<file path="config.mk">
export PLATFORM = ihp-sg13g2
export DESIGN_NAME = updn_counter_bank
export DESIGN_NICKNAME = d
export VERILOG_FILES = /design/src/rtl/updn_counter_pkg.sv /design/src/rtl/updn_counter_lane.sv /design/src/rtl/updn_counter_bank.sv
export SDC_FILE = /design/constraint.sdc
export NUM_CORES = 1
export LEC_CHECK = 0
export BUFFER_PORTS_ARGS = -buffer_cell sg13g2_buf_4
export CAP_MARGIN = 40
export CORE_MARGIN = 20
export CORE_UTILIZATION = 40
export CTS_CLUSTER_SIZE = 4
export DETAILED_ROUTE_END_ITERATION = 6
export GPL_TIMING_DRIVEN = 1
export PLACE_DENSITY = 0.66
export RECOVER_POWER = 100
export SLEW_MARGIN = 20
export SYNTH_ARGS = -nofsm -noshare
export SYNTH_HDL_FRONTEND = slang
export SYNTH_HIERARCHICAL = 1
export SYNTH_SLANG_ARGS = --single-unit
</file>
<file path="constraint.sdc">
create_clock -name clk -period 1.9 [get_ports clk]
set_input_delay 0.095 -clock clk [delete_from_list [all_inputs] [get_ports clk]]
set_output_delay 0.095 -clock clk [all_outputs]
set_load 0.005 [all_outputs]
</file>
<file path="src/rtl/updn_counter_pkg.sv">
// ============================================================================
// Module      : updn_counter_pkg
// Description : Shared types and operation decode for the up/down counter bank.
// Revision    : 1.0
// ============================================================================
`default_nettype none

package updn_counter_pkg;

  typedef enum logic [0:0] {
    CNT_WRAP = 1'b0,
    CNT_SAT  = 1'b1
  } cnt_mode_e;

  typedef enum logic [1:0] {
    OP_HOLD = 2'd0,
    OP_INC  = 2'd1,
    OP_DEC  = 2'd2,
    OP_LOAD = 2'd3
  } cnt_op_e;

  // Load dominates; simultaneous incr and decr cancel to a hold.
  function automatic cnt_op_e decode_op(input logic load, input logic incr, input logic decr);
    if (load)
      return OP_LOAD;
    else if (incr && !decr)
      return OP_INC;
    else if (decr && !incr)
      return OP_DEC;
    else
      return OP_HOLD;
  endfunction

endpackage

`default_nettype wire

</file>
<file path="src/rtl/updn_counter_lane.sv">
// ============================================================================
// Module      : updn_counter_lane
// Description : One up/down counter channel with wrap/saturate, sticky flags
//               and a registered boundary-crossing pulse.
// Revision    : 1.0
// ============================================================================
`default_nettype none

module updn_counter_lane
  import updn_counter_pkg::*;
#(
  parameter int               WIDTH       = 32,
  parameter int               STEP_WIDTH  = 8,
  parameter logic [WIDTH-1:0] RESET_VALUE = '0
) (
  input  logic                  clk,
  input  logic                  reset,
  input  logic                  incr,
  input  logic                  decr,
  input  logic [STEP_WIDTH-1:0] step,
  input  logic                  sat_mode,
  input  logic                  load,
  input  logic [WIDTH-1:0]      load_value,
  input  logic                  clear_flags,
  output logic [WIDTH-1:0]      count,
  output logic                  ovf,
  output logic                  unf,
  output logic                  cross_pulse,
  output logic                  is_zero,
  output logic                  is_max
);

  logic [WIDTH-1:0] r_count;
  logic             r_ovf;
  logic             r_unf;
  logic             r_cross_pulse;

  cnt_op_e          w_op;
  cnt_mode_e        w_mode;
  logic [WIDTH-1:0] w_step_ext;
  logic [WIDTH:0]   w_sum;
  logic [WIDTH:0]   w_diff;
  logic [WIDTH-1:0] w_next_count;
  logic             w_ovf_ev;
  logic             w_unf_ev;

  assign w_op   = decode_op(load, incr, decr);
  assign w_mode = sat_mode ? CNT_SAT : CNT_WRAP;

  always_comb begin
    w_step_ext                 = '0;
    w_step_ext[STEP_WIDTH-1:0] = step;
    w_sum                      = {1'b0, r_count} + {1'b0, w_step_ext};
    w_diff                     = {1'b0, r_count} - {1'b0, w_step_ext};
  end

  // The extra MSB of sum/diff is the carry/borrow that defines an event.
  always_comb begin
    w_next_count = r_count;
    w_ovf_ev     = 1'b0;
    w_unf_ev     = 1'b0;
    case (w_op)
      OP_LOAD: w_next_count = load_value;
      OP_INC: begin
        w_ovf_ev     = w_sum[WIDTH];
        w_next_count = (w_sum[WIDTH] && w_mode == CNT_SAT) ? {WIDTH{1'b1}} : w_sum[WIDTH-1:0];
      end
      OP_DEC: begin
        w_unf_ev     = w_diff[WIDTH];
        w_next_count = (w_diff[WIDTH] && w_mode == CNT_SAT) ? {WIDTH{1'b0}} : w_diff[WIDTH-1:0];
      end
      OP_HOLD: w_next_count = r_count;
    endcase
  end

  always_ff @(posedge clk or posedge reset) begin
    if (reset) begin
      r_count       <= RESET_VALUE;
      r_ovf         <= 1'b0;
      r_unf         <= 1'b0;
      r_cross_pulse <= 1'b0;
    end else begin
      r_count       <= w_next_count;
      r_ovf         <= w_ovf_ev | (r_ovf & ~clear_flags);
      r_unf         <= w_unf_ev | (r_unf & ~clear_flags);
      r_cross_pulse <= w_ovf_ev | w_unf_ev;
    end
  end

  assign count       = r_count;
  assign ovf         = r_ovf;
  assign unf         = r_unf;
  assign cross_pulse = r_cross_pulse;
  assign is_zero     = (r_count == {WIDTH{1'b0}});
  assign is_max      = (r_count == {WIDTH{1'b1}});

endmodule

`default_nettype wire

</file>
<file path="src/rtl/updn_counter_bank.sv">
// ============================================================================
// Module      : updn_counter_bank
// Description : Bank of independent up/down counters sharing clock, reset,
//               step and mode; packs per-lane buses.
// Revision    : 1.0
// ============================================================================
`default_nettype none

module updn_counter_bank #(
  parameter int               WIDTH       = 32,
  parameter int               CHANNELS    = 4,
  parameter int               STEP_WIDTH  = 8,
  parameter logic [WIDTH-1:0] RESET_VALUE = '0
) (
  input  logic                      clk,
  input  logic                      reset,
  input  logic [CHANNELS-1:0]       incr,
  input  logic [CHANNELS-1:0]       decr,
  input  logic [STEP_WIDTH-1:0]     step,
  input  logic                      sat_mode,
  input  logic [CHANNELS-1:0]       load,
  input  logic [CHANNELS*WIDTH-1:0] load_value,
  input  logic [CHANNELS-1:0]       clear_flags,
  output logic [CHANNELS*WIDTH-1:0] count,
  output logic [CHANNELS-1:0]       ovf,
  output logic [CHANNELS-1:0]       unf,
  output logic [CHANNELS-1:0]       cross_pulse,
  output logic [CHANNELS-1:0]       is_zero,
  output logic [CHANNELS-1:0]       is_max
);

  for (genvar i = 0; i < CHANNELS; i++) begin : g_lane
    updn_counter_lane #(
      .WIDTH       (WIDTH),
      .STEP_WIDTH  (STEP_WIDTH),
      .RESET_VALUE (RESET_VALUE)
    ) u_lane (
      .clk         (clk),
      .reset       (reset),
      .incr        (incr[i]),
      .decr        (decr[i]),
      .step        (step),
      .sat_mode    (sat_mode),
      .load        (load[i]),
      .load_value  (load_value[i*WIDTH +: WIDTH]),
      .clear_flags (clear_flags[i]),
      .count       (count[i*WIDTH +: WIDTH]),
      .ovf         (ovf[i]),
      .unf         (unf[i]),
      .cross_pulse (cross_pulse[i]),
      .is_zero     (is_zero[i]),
      .is_max      (is_max[i])
    );
  end

endmodule

`default_nettype wire

</file>
== Word level (Yosys, flattened, before mapping) ==
Cells that the tools add are included.

* $add $sub $neg: 8
* Equality and inequality tests: 16
* Mux-type cells: 33
* Bitwise logic cells: 24
* Reduce and logical (&&, ||, !) cells: 32

{| class="wikitable"
|+ Operators by type and width
! operator !! count
|-
| $pmux 32 s3 || 4
|-
| $mux 32 || 8
|-
| $add 32x8->33 || 4
|-
| $sub 32x8->33 || 4
|-
| $eq 32x32->1 const B || 4
|-
| $logic_not 32->1 || 4
|-
| $mux 2 || 12
|-
| $eq 2x2->1 const B || 8
|-
| $logic_and 1x1->1 || 16
|-
| $or 1x1->1 || 12
|-
| $mux 1 || 9
|-
| $and 1x1->1 || 8
|-
| $eq 2x1->1 const B || 4
|-
| $logic_not 1->1 || 8
|-
| $logic_not 2->1 || 4
|-
| $not 1->1 || 4
|}

* Register bits after elaboration: 140
* Bits of input ports: 155
* Logic and storage cells: 129

== Logic depth before layout (Yosys ltp) ==
Gate-level depths: netlist (run 1).

* Word-level depth: 8
* Mapped depth: 15
* Gate-level depth less buffers: 9

== Cells and area by module ==
The synthesis (run 1) kept the hierarchy.

{| class="wikitable"
|+ By module, submodules not included
! module !! times used !! cells an instance !! area each (µm²) !! sequential area each (µm²)
|-
| updn_counter_lane || 4 || 597 || 7293.4 || 1714.6
|}

== Worst setup path after synthesis (run 1) ==
Ideal clock, no wire load.

* Kind: flip-flop to flip-flop
* Start: register g_lane[0].u_lane.r_count[23]
* End: register g_lane[0].u_lane.r_count[29]
* Library setup time: 117 ps
* Arrival: 1728 ps
* Data required time: 1783 ps
* Slack: 55 ps
* Stages on the path, launching flop included: 14
* Buffers on the path: 4
* Period minus slack after synthesis: 1845 ps
* Path through: dfrbpq_1 -> buf_1 -> and4_1 -> nand3_1 -> or4_1 -> nor4_1 -> and4_1 -> buf_4 -> or2_1 -> buf_4 -> buf_16 -> nor2_1 -> a221oi_1 -> a21o_1

* Longest elaborated chain between the ends: 4
* Elaborated cells on any way between the ends: 7
* Those cells by class: add/sub: 2; mux: 3; reduce/logical: 2

{| class="wikitable"
|+ Ends and longest elaborated chain
! element !! line !! source
|-
| start, declared || updn_counter_lane.sv:33 || <nowiki>logic [WIDTH-1:0] r_count;</nowiki>
|-
| start signal, assigned || updn_counter_lane.sv:83 || <nowiki>r_count <= w_next_count;</nowiki>
|-
| $add 32x8->33 / $sub 32x8->33 (equally long branches) || updn_counter_lane.sv:53, updn_counter_lane.sv:54 ||
|-
| $logic_and 1x1->1, on equally long branches || updn_counter_lane.sv:66, updn_counter_lane.sv:70 ||
|-
| $mux 32, on equally long branches || updn_counter_lane.sv:66, updn_counter_lane.sv:70 ||
|-
| $pmux 32 s3 * || updn_counter_lane.sv:62 || <nowiki>case (w_op)</nowiki>
|}

Mark *: on every way between the ends. The rest lies on a longest branch, timed or not.
A chain may end at the register's enable or synchronous reset.

== Final worst setup path (run 1) ==
* Start: register g_lane[1].u_lane.r_count[1]
* End: register g_lane[1].u_lane.r_count[31]

* Longest elaborated chain between the ends: 4
* Elaborated cells on any way between the ends: 7
* Those cells by class: add/sub: 2; mux: 3; reduce/logical: 2

{| class="wikitable"
|+ Ends and longest elaborated chain
! element !! line
|-
| start, declared || updn_counter_lane.sv:33
|-
| start signal, assigned || updn_counter_lane.sv:83
|-
| $add 32x8->33 / $sub 32x8->33 (equally long branches) || updn_counter_lane.sv:53, updn_counter_lane.sv:54
|-
| $logic_and 1x1->1, on equally long branches || updn_counter_lane.sv:66, updn_counter_lane.sv:70
|-
| $mux 32, on equally long branches || updn_counter_lane.sv:66, updn_counter_lane.sv:70
|-
| $pmux 32 s3 * || updn_counter_lane.sv:62
|}

Marked as above.

==> results.tsv, run 1 <==
stage	metric	value	unit
global_route	first-pass GRT wire length	146.1	mm
logic_synthesis	largest family of logic cells by synthesized area	simple AND/OR/NAND/NOR gates	
critical_path	CP endpoint kind	flip-flop	
placement	IO buf count	302	
clock_network	CTS H-tree lvls	5	
logic_synthesis	Yosys reg bits	140	
floorplanning	Rows	70	
power_and_ir_drop	LEAKAGE	2099	nW
detailed_routing	first drt pass iteration count	6	
global_route	largest net degree at the start of global routing	17	
logic_synthesis	synthesized area	29180	um^2
floorplanning	num ports	303	
detailed_routing	DR iter-0 viols	1984	
detailed_routing	Remaining DRCs	0	
critical_path	Worst EP required	2160	ps
floorplanning	DIE WIDTH	310.1	um
detailed_routing	Routed Metal3 length	42.08	mm
global_route	vias in the first global route	21320	
floorplanning	die height	310.1	um
clock_network	Root Driver	buf_8	
timing	Final Hold Viols	0	
logic_synthesis	Post-Syn Nets	2543	
logic_synthesis	Yosys cell types	33	
timing	# setup viols final	75	
cells_and_area	Cell Count, Final, Fillers Out	3469	
timing	Max Slew Vio Count	0	
clock_network	Sink Count	140	
power_and_ir_drop	maximum VDD drop	0.01284	V
placement	placed cells	3135	
critical_path	r2r worst-path depth	14	
cells_and_area	Area Overhead vs Synth	45.96	%
logic_synthesis	top cell type's share of synthesized area	0.2351	
timing	clk_skew	8.163	ps
detailed_routing	via count	23110	
floorplanning	Initial Util	0.4087	
timing	Final min period	1997	ps
detailed_routing	Vias/cell	6.661	
run	max_cap viols	0	
detailed_routing	routed len/inst	28.62	um
detailed_routing	Post-DRT Antenna Nets	0	
logic_synthesis	ys flop type	dfrbpq_1	
logic_synthesis	synthesized area per cell	12.22	um^2
clock_network	CTS tree	built	
critical_path	arrival time at the worst endpoint	2260	ps
outcome	status	finished, violations left	
worst_hold_path	hold depth	5	
floorplanning	die area	96140	um^2
timing	FMAX	0.5009	GHz
critical_path	worst-path maximum fanout	8	
logic_synthesis	synth top area cells	dfrbpq_1 (24%), a221oi_1 (6.8%), o21ai_1 (6.6%), a21oi_1 (6.2%), nor2_1 (4.9%)	
clock_network	Clock Pin Slew Worst Setup and Hold Paths	30	ps
logic_synthesis	Yosys top cell by area	dfrbpq_1	
floorplanning	n_taps	0	
logic_synthesis	xor and xnor area share after synthesis	0.05772	
outcome	failing checks	fanout limit, setup timing	
logic_synthesis	Mapped Cells	2388	
detailed_routing	final wirelength	99.27	mm
logic_synthesis	compound-cell area share of the yosys netlist	0.2435	
logic_synthesis	Yosys Warn Count	7	
placement	Setup WS pre-CTS	-192.7	ps
timing	max-fanout violation count	1	
global_route	GR Overflow Total	0	
timing	Final period util	1.051	
worst_hold_path	Hold Crit Class	in -> reg	
clock_network	Worst-Skew Late Latency	390	ps
critical_path	critical path class	reg -> reg	
clock_network	cts bufs inserted	49	
timing	RSZ-0062 raised after global routing	yes	
logic_synthesis	post-synthesis simple-gate area fraction	0.3478	
placement	Final HPWL DP	77.02	mm
clock_network	Clock Path Buffers	3	
cells_and_area	footprint of the multi-input gates	19810	um^2
cells_and_area	n_diodes	0	
critical_path	crit start category	flip-flop	
timing	Rel. slew slack	0.8419	
detailed_routing	DR WL Metal4	7.843	mm
floorplanning	core area	71380	um^2
logic_synthesis	mux contribution to synthesized area	0.002488	
cells_and_area	Layout Nets	3614	
cells_and_area	Fillers	3958	
power_and_ir_drop	PnR Total Power	15.89	mW
global_route	GRT Util Overall	0.1255	
timing	Worst Max-Slew Pin Slew	396.4	ps
logic_synthesis	register area share after synthesis	0.2351	
cells_and_area	layout cell share with drive strength beyond 1	0.2001	
timing	final worst slack	-96.58	ps
placement	GPL Wtd Cong	0.5619	
global_route	initial antenna violation count	0	
power_and_ir_drop	Power Dens Cells	373.1	nW/um^2
cells_and_area	area taken by flip-flops and latches	6897	um^2
detailed_routing	Metal2 Wirelength	49.29	mm
timing	setup_tns	-2968	ps
power by group:
part	switching (mW)	internal [mW]	total, mW
registers	0.399	4.71	5.11
logic	3.80	3.25	7.05
clock network	1.20	2.52	3.72
total	5.40	10.5	15.9
path summary, 6_finish.rpt:
path,startpoint,end,slack (ps)
max reg2reg,g_lane[1].u_lane/count[1],g_lane[1].u_lane/count[31],-100
min in group asynchronous,reset,g_lane[2].u_lane/count[4],240
max,g_lane[1].u_lane/count[1],g_lane[1].u_lane/count[31],-100
min,load_value[88],g_lane[2].u_lane/count[24],40
min reg2reg,g_lane[3].u_lane/unf,g_lane[3].u_lane/unf,280
max in group asynchronous,reset,g_lane[3].u_lane/count[22],1030
kinds of logic after synthesis:
kind of cell	Yosys count
compound gates	664
buf+inv	396
xor+xnor	116
simple gates	1068
flops	140
mux	4
layer usage:
layer,vias to the layer above,GRT usage,part of all wire
Metal5,-,0,0.00065
Metal4,10,0.006600,0.079
Metal3,1369,0.1942,0.42
Metal2,10790,0.3144,0.50
Metal1,10940,-,-
critical path, cell delays in order, from the launching register on:
cell,delay [ps]
dfrbpq_1,260
buf_1,110
nor2b_2,110
a21oi_2,50
o21ai_1,210
buf_1,150
a221oi_1,110
a21oi_2,200
o21ai_1,130
buf_2,120
buf_2,130
buf_1,90
a21oi_1,90
nor2_2,50
a21oi_1,60
final cells by class:
type                            instances  share of cell area
Clock buffer                           49             0.03532
Clock inverter                         12            0.001534
Inverter                              148             0.01900
Multi-Input combinational cell       1852              0.4651
Sequential cell                       140              0.1620
Timing Repair Buffer                 1268              0.3171
layout by cell type, fill, tap and decap left out, types with 37 or more instances in the layout:
| master | instances |
|---|---|
| a21o_1 | 63 |
| a21oi_1 | 170 |
| a221oi_1 | 136 |
| a22oi_1 | 48 |
| buf_1 | 687 |
| buf_2 | 124 |
| buf_4 | 286 |
| buf_8 | 97 |
| dfrbpq_1 | 119 |
| dlygate4sd2_1 | 41 |
| dlygate4sd3_1 | 64 |
| inv_1 | 158 |
| nand2_1 | 146 |
| nand2b_1 | 76 |
| nand3_1 | 72 |
| nand4_1 | 112 |
| nor2_1 | 187 |
| nor2b_1 | 48 |
| nor3_1 | 78 |
| nor4_1 | 55 |
| nor4_2 | 37 |
| o21ai_1 | 212 |
| or2_1 | 39 |
| or4_1 | 52 |
| xnor2_1 | 92 |
repair_timing:
action | CTS | global route
hold buffers | 64 | 0
endpoints found under the hold margin | 64 | 0
setup buffers | 30 | 192
resized for setup | 27 | 240
pin swaps | 39 | 255
endpoints found under the setup margin | 76 | 139
stage by stage:
| stage | cell area, um^2 | hold WS [ps] | util |
|---|---|---|---|
| 3_3_place_gp | 36860 | 254.3 | 0.5164 |
| 5_1_grt | 42580 | 1.068 | 0.5966 |
| 4_1_cts | 39820 | 0.8382 | 0.5579 |
| 6_report | 42580 | 35.90 | 0.5966 |
| 2_1_floorplan | 29180 | 175.9 | - |
| 3_5_place_dp | 36860 | 257.2 | 0.5164 |
synth_stat cells (12+ instances only):
cell	number
o21ai_1	212
a21oi_1	200
nor2_1	196
inv_1	148
nand2_1	148
dfrbpq_1	140
a221oi_1	136
buf_1	124
nand4_1	112
nor3_1	112
xnor2_1	92
nand2b_1	80
nor4_1	80
buf_2	72
nand3_1	72
a21o_1	64
nor2b_1	60
or4_1	52
a22oi_1	48
buf_4	40
or2_1	40
and2_1	32
and4_1	28
xor2_1	24
nand3b_1	16
or3_1	16
nor4_2	12
sequential cells by signal, indices dropped and copies added (netlist names):
signal                     flops
g_lane.u_lane/count          128
g_lane.u_lane/cross_pulse      4
g_lane.u_lane/ovf              4
g_lane.u_lane/unf              4
Note: power is estimated with default switching activity, not from simulation.
==> inputs of run 2 (changes only) <==
- PLACE_DENSITY: 0.66 -> 0.64
- clock period: 1.9 -> 1.92 ns (I/O delays scaled with it)
==> run 2 against run 1 <==
The run still ends with fanout limit, setup timing unresolved. Critical path depth decreased by 1. Clock power about the same. Register-to-register slack about the same. Sequential cell count unchanged. Global-route usage increased by 0.084 points. Clock skew about the same. First-iteration DRC count increased by 1.7%. Power decreased by 1.5%. Fmax decreased by 0.28%. Hold slack got worse by 10 ps. Cell count decreased by 1.8%. Largest power group unchanged. Highest routed layer unchanged.
==> results.tsv, run 2 (synthesized netlist as in run 1, its figures left out) <==
stage	metric	value	unit
critical_path	r2r worst-path depth	13	
critical_path	Max stage delay cell, worst path	dfrbpq_1	
detailed_routing	Remaining DRCs	0	
critical_path	worst-path maximum fanout	8	
critical_path	CP endpoint kind	flip-flop	
detailed_routing	Post-DRT Antenna Nets	0	
placement	Final HPWL DP	77.33	mm
critical_path	Worst EP required	2190	ps
floorplanning	n_taps	0	
cells_and_area	most frequent cells in the layout	buf_1 (626), buf_4 (216), o21ai_1 (212)	
clock_network	cts bufs inserted	49	
clock_network	Worst-Skew Late Latency	390	ps
cells_and_area	Layout Utilization	0.5908	
critical_path	crit start category	flip-flop	
worst_hold_path	Worst Hold Endpoint	g_lane[0].u_lane/unf	
cells_and_area	Area Overhead vs Synth	44.54	%
detailed_routing	first drt pass iteration count	7	
global_route	GR Overflow Total	0	
power_and_ir_drop	PnR Total Power	15.65	mW
outcome	status	finished, violations left	
global_route	vias in the first global route	21220	
worst_hold_path	Hold Crit Class	in -> reg	
run	max_cap viols	0	
timing	clk_skew	8.544	ps
floorplanning	die height	310.1	um
timing	setup_tns	-1662	ps
timing	RSZ-0062 raised after global routing	yes	
placement	GPL Wtd Cong	0.5442	
power_and_ir_drop	LEAKAGE	2114	nW
timing	Max Slew Vio Count	0	
global_route	initial antenna violation count	0	
detailed_routing	routed len/inst	29.30	um
cells_and_area	layout cell share with drive strength beyond 1	0.1873	
global_route	largest net degree at the start of global routing	17	
detailed_routing	Vias/cell	6.767	
critical_path	Worst path max stage delay	260	ps
timing	FMAX	0.4995	GHz
critical_path	R2R Setup Slk	-80	ps
placement	Setup WS pre-CTS	-192.3	ps
placement	IO buf count	302	
timing	# setup viols final	49	
critical_path	Worst R2R End	g_lane[0].u_lane/count[29]	
clock_network	Clock Path Buffers	3	
outcome	failing checks	fanout limit, setup timing	
detailed_routing	via count	23050	
cells_and_area	commonest non-fill, non-tap cell in the layout	buf_1	
clock_network	Sink Count	140	
timing	max-fanout violation count	1	
power_and_ir_drop	Power Dens Cells	371.2	nW/um^2
placement	Placed Instance Area	36580	um^2
critical_path	CP dominant cell by count	buf_1	
power_and_ir_drop	maximum VDD drop	0.008893	V
worst_hold_path	hold depth	5	
clock_network	Root Driver	buf_8	
placement	placed cells	3099	
critical_path	R2R Path Start	g_lane[0].u_lane/count[5]	
floorplanning	core area	71380	um^2
floorplanning	die area	96140	um^2
timing	Worst Max-Slew Pin Slew	478.6	ps
cells_and_area	Cell Count, Final, Fillers Out	3406	
global_route	first-pass GRT wire length	146.9	mm
cells_and_area	post-route cell area	42170	um^2
floorplanning	DIE WIDTH	310.1	um
detailed_routing	DR iter-0 viols	2018	
clock_network	CTS tree	built	
timing	Final period util	1.043	
cells_and_area	Layout Nets	3551	
clock_network	Clock Pin Slew Worst Setup and Hold Paths	30	ps
clock_network	CTS H-tree lvls	5	
timing	hold slack	25.72	ps
cells_and_area	max reg flops	128	
global_route	GRT Util Overall	0.1264	
critical_path	CP cell instances	buf_1, xor2_1, nor3_2, buf_1, nand4_1, a21oi_2, buf_1, o21ai_1, buf_1, buf_4, a21o_1, a221oi_1, a21o_1	
timing	Rel. slew slack	0.8091	
floorplanning	Initial Util	0.4087	
timing	final worst slack	-82.13	ps
detailed_routing	final wirelength	99.78	mm
critical_path	critical path class	reg -> reg	
worst_hold_path	Worst Hold Launch	decr[0]	
floorplanning	Rows	70	
critical_path	arrival time at the worst endpoint	2270	ps
floorplanning	num ports	303	
timing	Final Hold Viols	0	
timing	Final min period	2002	ps
cells_and_area	n_diodes	0	
[run 2: worst max path at each step]
stage	startpoint	end	slack, ps	depth (start not counted)
6_report	g_lane[0].u_lane/count[5]	g_lane[0].u_lane/count[29]	-80	13
3_3_place_gp	g_lane[3].u_lane/count[4]	g_lane[3].u_lane/count[2]	-210	11
4_1_cts	g_lane[0].u_lane/count[5]	g_lane[0].u_lane/count[16]	0.09	11
5_1_grt	g_lane[1].u_lane/count[0]	g_lane[1].u_lane/count[28]	-230	12
3_5_place_dp	g_lane[3].u_lane/count[4]	g_lane[3].u_lane/count[1]	-190	11
2_1_floorplan	g_lane[0].u_lane/count[23]	g_lane[0].u_lane/count[29]	70	13
[run 2: report_power, final]
group / internal, mW / total [mW] / switching (mW)
Combinational: 3.14 / 6.87 / 3.73
Sequential: 4.66 / 5.09 / 0.426
Clock: 2.49 / 3.70 / 1.20
Total: 10.3 / 15.7 / 5.36
[run 2: critical path, delay by kind of cell (launching register included)]
kind                   cells  cell delay [ps]
AO/OA/AOI/OAI              5              660
buffers and inverters      5              530
AND/OR/NAND/NOR            2              340
flip-flops                 1              260
XOR/XNOR                   1              100
[run 2: layout make-up]
class	count	area (um^2)
Fill cell	3966	29210
Timing Repair Buffer	1205	13050
Clock buffer	49	1504
Inverter	148	818.3
Sequential cell	140	6886
Clock inverter	12	65.32
Multi-Input combinational cell	1852	19840
[run 2: metal layers]
metal	GRT usage	wire [um]	up-vias
Metal2	0.3100	48380	10920
Metal5	0	119	-
Metal3	0.2007	43220	1302
Metal4	0.006424	8059	20
Metal1	-	-	10810
[run 2: repair_timing]
| action | CTS | global route |
|---|---|---|
| setup buffers | 46 | 143 |
| resized for setup | 45 | 247 |
| pin swaps | 41 | 201 |
| endpoints found under the setup margin | 102 | 141 |
| hold buffers | 70 | 0 |
| hold endpoints to repair | 72 | 0 |
==> inputs of run 3 (changes only) <==
- ABC_AREA: unset -> 1
- PLACE_DENSITY: 0.64 -> 0.65
==> run 3 against run 2 <==
Clock power shrank 2%. Highest routed layer unchanged. Setup slack got worse by 19 ps. Cell count shrank 14%. Sequential share of layout area up 3.0 points. Sequential power fell by 3%. Routed wire length down 21%. Combinational power decreased by 36%. Clock skew barely moved. The flow still finishes with violations (fanout limit, setup timing). Critical endpoint is now g_lane[2].u_lane/count[4]. Fmax is 0.92% lower. Via count is 23% lower.
==> results.tsv, run 3 <==
stage	metric	value	unit
detailed_routing	Remaining DRCs	0	
floorplanning	num ports	303	
floorplanning	Rows	64	
clock_network	Root Driver	buf_8	
logic_synthesis	top cell type's share of synthesized area	0.2795	
critical_path	Worst path max stage delay	210	ps
global_route	first-pass GRT wire length	112.5	mm
timing	Max Slew Vio Count	0	
clock_network	cts bufs inserted	49	
global_route	GR Overflow Total	0	
critical_path	CP dominant cell by count	buf_1	
logic_synthesis	synth top area cells	dfrbpq_1 (28%), nand2_1 (11%), inv_1 (6.5%), nor2_1 (6.3%), a21oi_1 (4.7%)	
timing	# setup viols final	4	
timing	clk_skew	8.834	ps
floorplanning	die height	287.7	um
clock_network	CTS H-tree lvls	5	
logic_synthesis	Commonest cells post-synth	nand2_1 (388), inv_1 (292), nor2_1 (212), dfrbpq_1 (140), a21oi_1 (128)	
power_and_ir_drop	Power Dens Cells	363.9	nW/um^2
clock_network	Clock Pin Slew Worst Setup and Hold Paths	30	ps
logic_synthesis	synthesized area per cell	11.73	um^2
detailed_routing	DR iter-0 viols	1127	
floorplanning	DIE WIDTH	287.7	um
logic_synthesis	Yosys top cell by area	dfrbpq_1	
cells_and_area	n_diodes	0	
timing	max-fanout violation count	1	
detailed_routing	via count	17680	
logic_synthesis	register area share after synthesis	0.2795	
run	max_cap viols	0	
clock_network	Worst-Skew Late Latency	390	ps
global_route	vias in the first global route	16260	
clock_network	Clock Path Buffers	3	
placement	placed cells	2559	
detailed_routing	first drt pass iteration count	5	
logic_synthesis	synthesized area	24540	um^2
detailed_routing	Post-DRT Antenna Nets	0	
timing	RSZ-0062 raised after global routing	yes	
clock_network	CTS tree	built	
worst_hold_path	Hold Crit Class	in -> reg	
logic_synthesis	top-count cell post-synth	nand2_1	
placement	IO buf count	302	
critical_path	arrival time at the worst endpoint	2270	ps
floorplanning	Initial Util	0.4103	
floorplanning	n_taps	0	
critical_path	r2r worst-path depth	22	
placement	Final HPWL DP	60.15	mm
cells_and_area	max reg flops	128	
timing	Final Hold Viols	0	
cells_and_area	commonest non-fill, non-tap cell in the layout	buf_1	
outcome	failing checks	fanout limit, setup timing	
logic_synthesis	Post-Syn Nets	2247	
critical_path	path length in cells of the critical path	22	
critical_path	Max stage delay cell, worst path	dfrbpq_2	
clock_network	Sink Count	140	
timing	Final min period	2021	ps
critical_path	CP endpoint kind	flip-flop	
global_route	largest net degree at the start of global routing	17	
critical_path	R2R Path Start	g_lane[2].u_lane/count[1]	
critical_path	Worst R2R End	g_lane[2].u_lane/count[4]	
logic_synthesis	Yosys cell types	30	
timing	Rel. slew slack	0.8410	
logic_synthesis	Yosys Warn Count	7	
detailed_routing	Vias/cell	6.054	
critical_path	CP bufs+invs	14	
critical_path	Critical Path End	g_lane[2].u_lane/count[4]	
timing	FMAX	0.4949	GHz
detailed_routing	routed len/inst	26.85	um
cells_and_area	Layout Nets	3065	
timing	Final period util	1.052	
logic_synthesis	Mapped Cells	2092	
cells_and_area	Area Overhead vs Synth	45.27	%
outcome	status	finished, violations left	
worst_hold_path	hold depth	5	
critical_path	delay-heaviest family, CP	buffers and inverters	
power_and_ir_drop	PnR Total Power	12.97	mW
critical_path	Worst EP required	2170	ps
timing	Worst Max-Slew Pin Slew	398.8	ps
cells_and_area	most frequent cells in the layout	buf_1 (359), nand2_1 (355), inv_1 (295)	
critical_path	CP startpoint	g_lane[2].u_lane/count[1]	
power_and_ir_drop	maximum VDD drop	0.02868	V
timing	final worst slack	-100.8	ps
detailed_routing	final wirelength	78.41	mm
placement	GPL Wtd Cong	0.5551	
power_and_ir_drop	LEAKAGE	1765	nW
logic_synthesis	Yosys reg bits	140	
critical_path	CP cell instances	nor2_2, o21ai_1, nand2_2, nand3_1, nand3_1, buf_1, buf_1, buf_1, buf_1, buf_1, buf_1, buf_1, buf_1, buf_1, buf_1, buf_1, buf_1, buf_1, buf_1, and2_1, a221oi_1, a22oi_1	
critical_path	worst-path maximum fanout	6	
critical_path	critical path class	reg -> reg	
floorplanning	die area	82760	um^2
global_route	initial antenna violation count	0	
cells_and_area	Cell Count, Final, Fillers Out	2920	
floorplanning	core area	59800	um^2
critical_path	R2R Setup Slk	-100	ps
global_route	GRT Util Overall	0.1159	
logic_synthesis	ys flop type	dfrbpq_1	
cells_and_area	layout cell share with drive strength beyond 1	0.2055	
critical_path	crit start category	flip-flop	
## run 3: where the power goes
group / internal [mW] / switching [mW] / total, mW
Combinational: 2.07 / 2.35 / 4.41
Clock: 2.49 / 1.15 / 3.64
Sequential: 4.51 / 0.408 / 4.92
Total: 9.07 / 3.90 / 13.0
## run 3: cells by family (layout without fill, tap and decap cells)
family,Yosys count,in the layout,share of synthesized area
flops,140,140,0.2795
simple gates,1032,1032,0.3559
xor+xnor,96,96,0.05679
buf+inv,404,1232,0.1174
compound gates,420,420,0.1904
## run 3: worst min path at each step
stage | from | to | slack, ps
after global placement | clear_flags[2] | g_lane[2].u_lane/unf | 250
after floorplan | clear_flags[0] | g_lane[0].u_lane/ovf | 180
after CTS | load_value[119] | g_lane[3].u_lane/count[23] | 0.1
after detailed placement | clear_flags[1] | g_lane[1].u_lane/unf | 260
final | load_value[119] | g_lane[3].u_lane/count[23] | 30
after global routing | load_value[78] | g_lane[2].u_lane/count[14] | 5
## run 3: area by class of cell
cell class              count  area [um^2]
multi-input cells        1548        15210
flip-flops and latches    140         6878
inverters                 308         1736
fillers                  3330        24160
clock inverters            12        65.32
repair buffers            863        10250
clock buffers              49         1504
## run 3: per-layer routing
metal / routed length, um / vias to the layer above / part of all wire / global-route usage
Metal1: - / 8707 / - / -
Metal2: 38800 / 8199 / 0.49 / 0.2827
Metal3: 34470 / 765 / 0.44 / 0.1869
Metal4: 5089 / 6 / 0.065 / 0.003811
Metal5: 49 / - / 0.00062 / 0
## run 3: worst register-to-register path: cells and delay by family (launching register included)
kind | cells | stage delay [ps]
and+or+nand+nor | 5 | 380
AOI/OAI and AO/OA | 3 | 350
DFF | 1 | 210
buffers and inverters | 14 | 950
## run 3: timing repair
item / 4_1_cts / 5_1_grt
endpoints found under the setup margin: 23 / 136
hold buffers: 130 / 1
pin swaps: 2 / 91
gates resized for setup: 0 / 174
setup buffers: 3 / 188
endpoints found under the hold margin: 126 / 1
## run 3: metrics by stage
stage / hold WS [ps] / util / cell area (um^2) / setup TNS [ps] / setup WS [ps]
after detailed placement: 262.6 / 0.5007 / 29940 / -1436 / -60.66
after CTS: 0.1389 / 0.5631 / 33670 / 0 / 0.4102
final: 29.52 / 0.5961 / 35650 / -170.1 / -100.8
after global placement: 253.9 / 0.5007 / 29940 / -185.5 / -34.80
after global routing: 4.605 / 0.5961 / 35650 / -9431 / -250.7
after floorplan: 176.9 / - / 24540 / 0 / 174.0
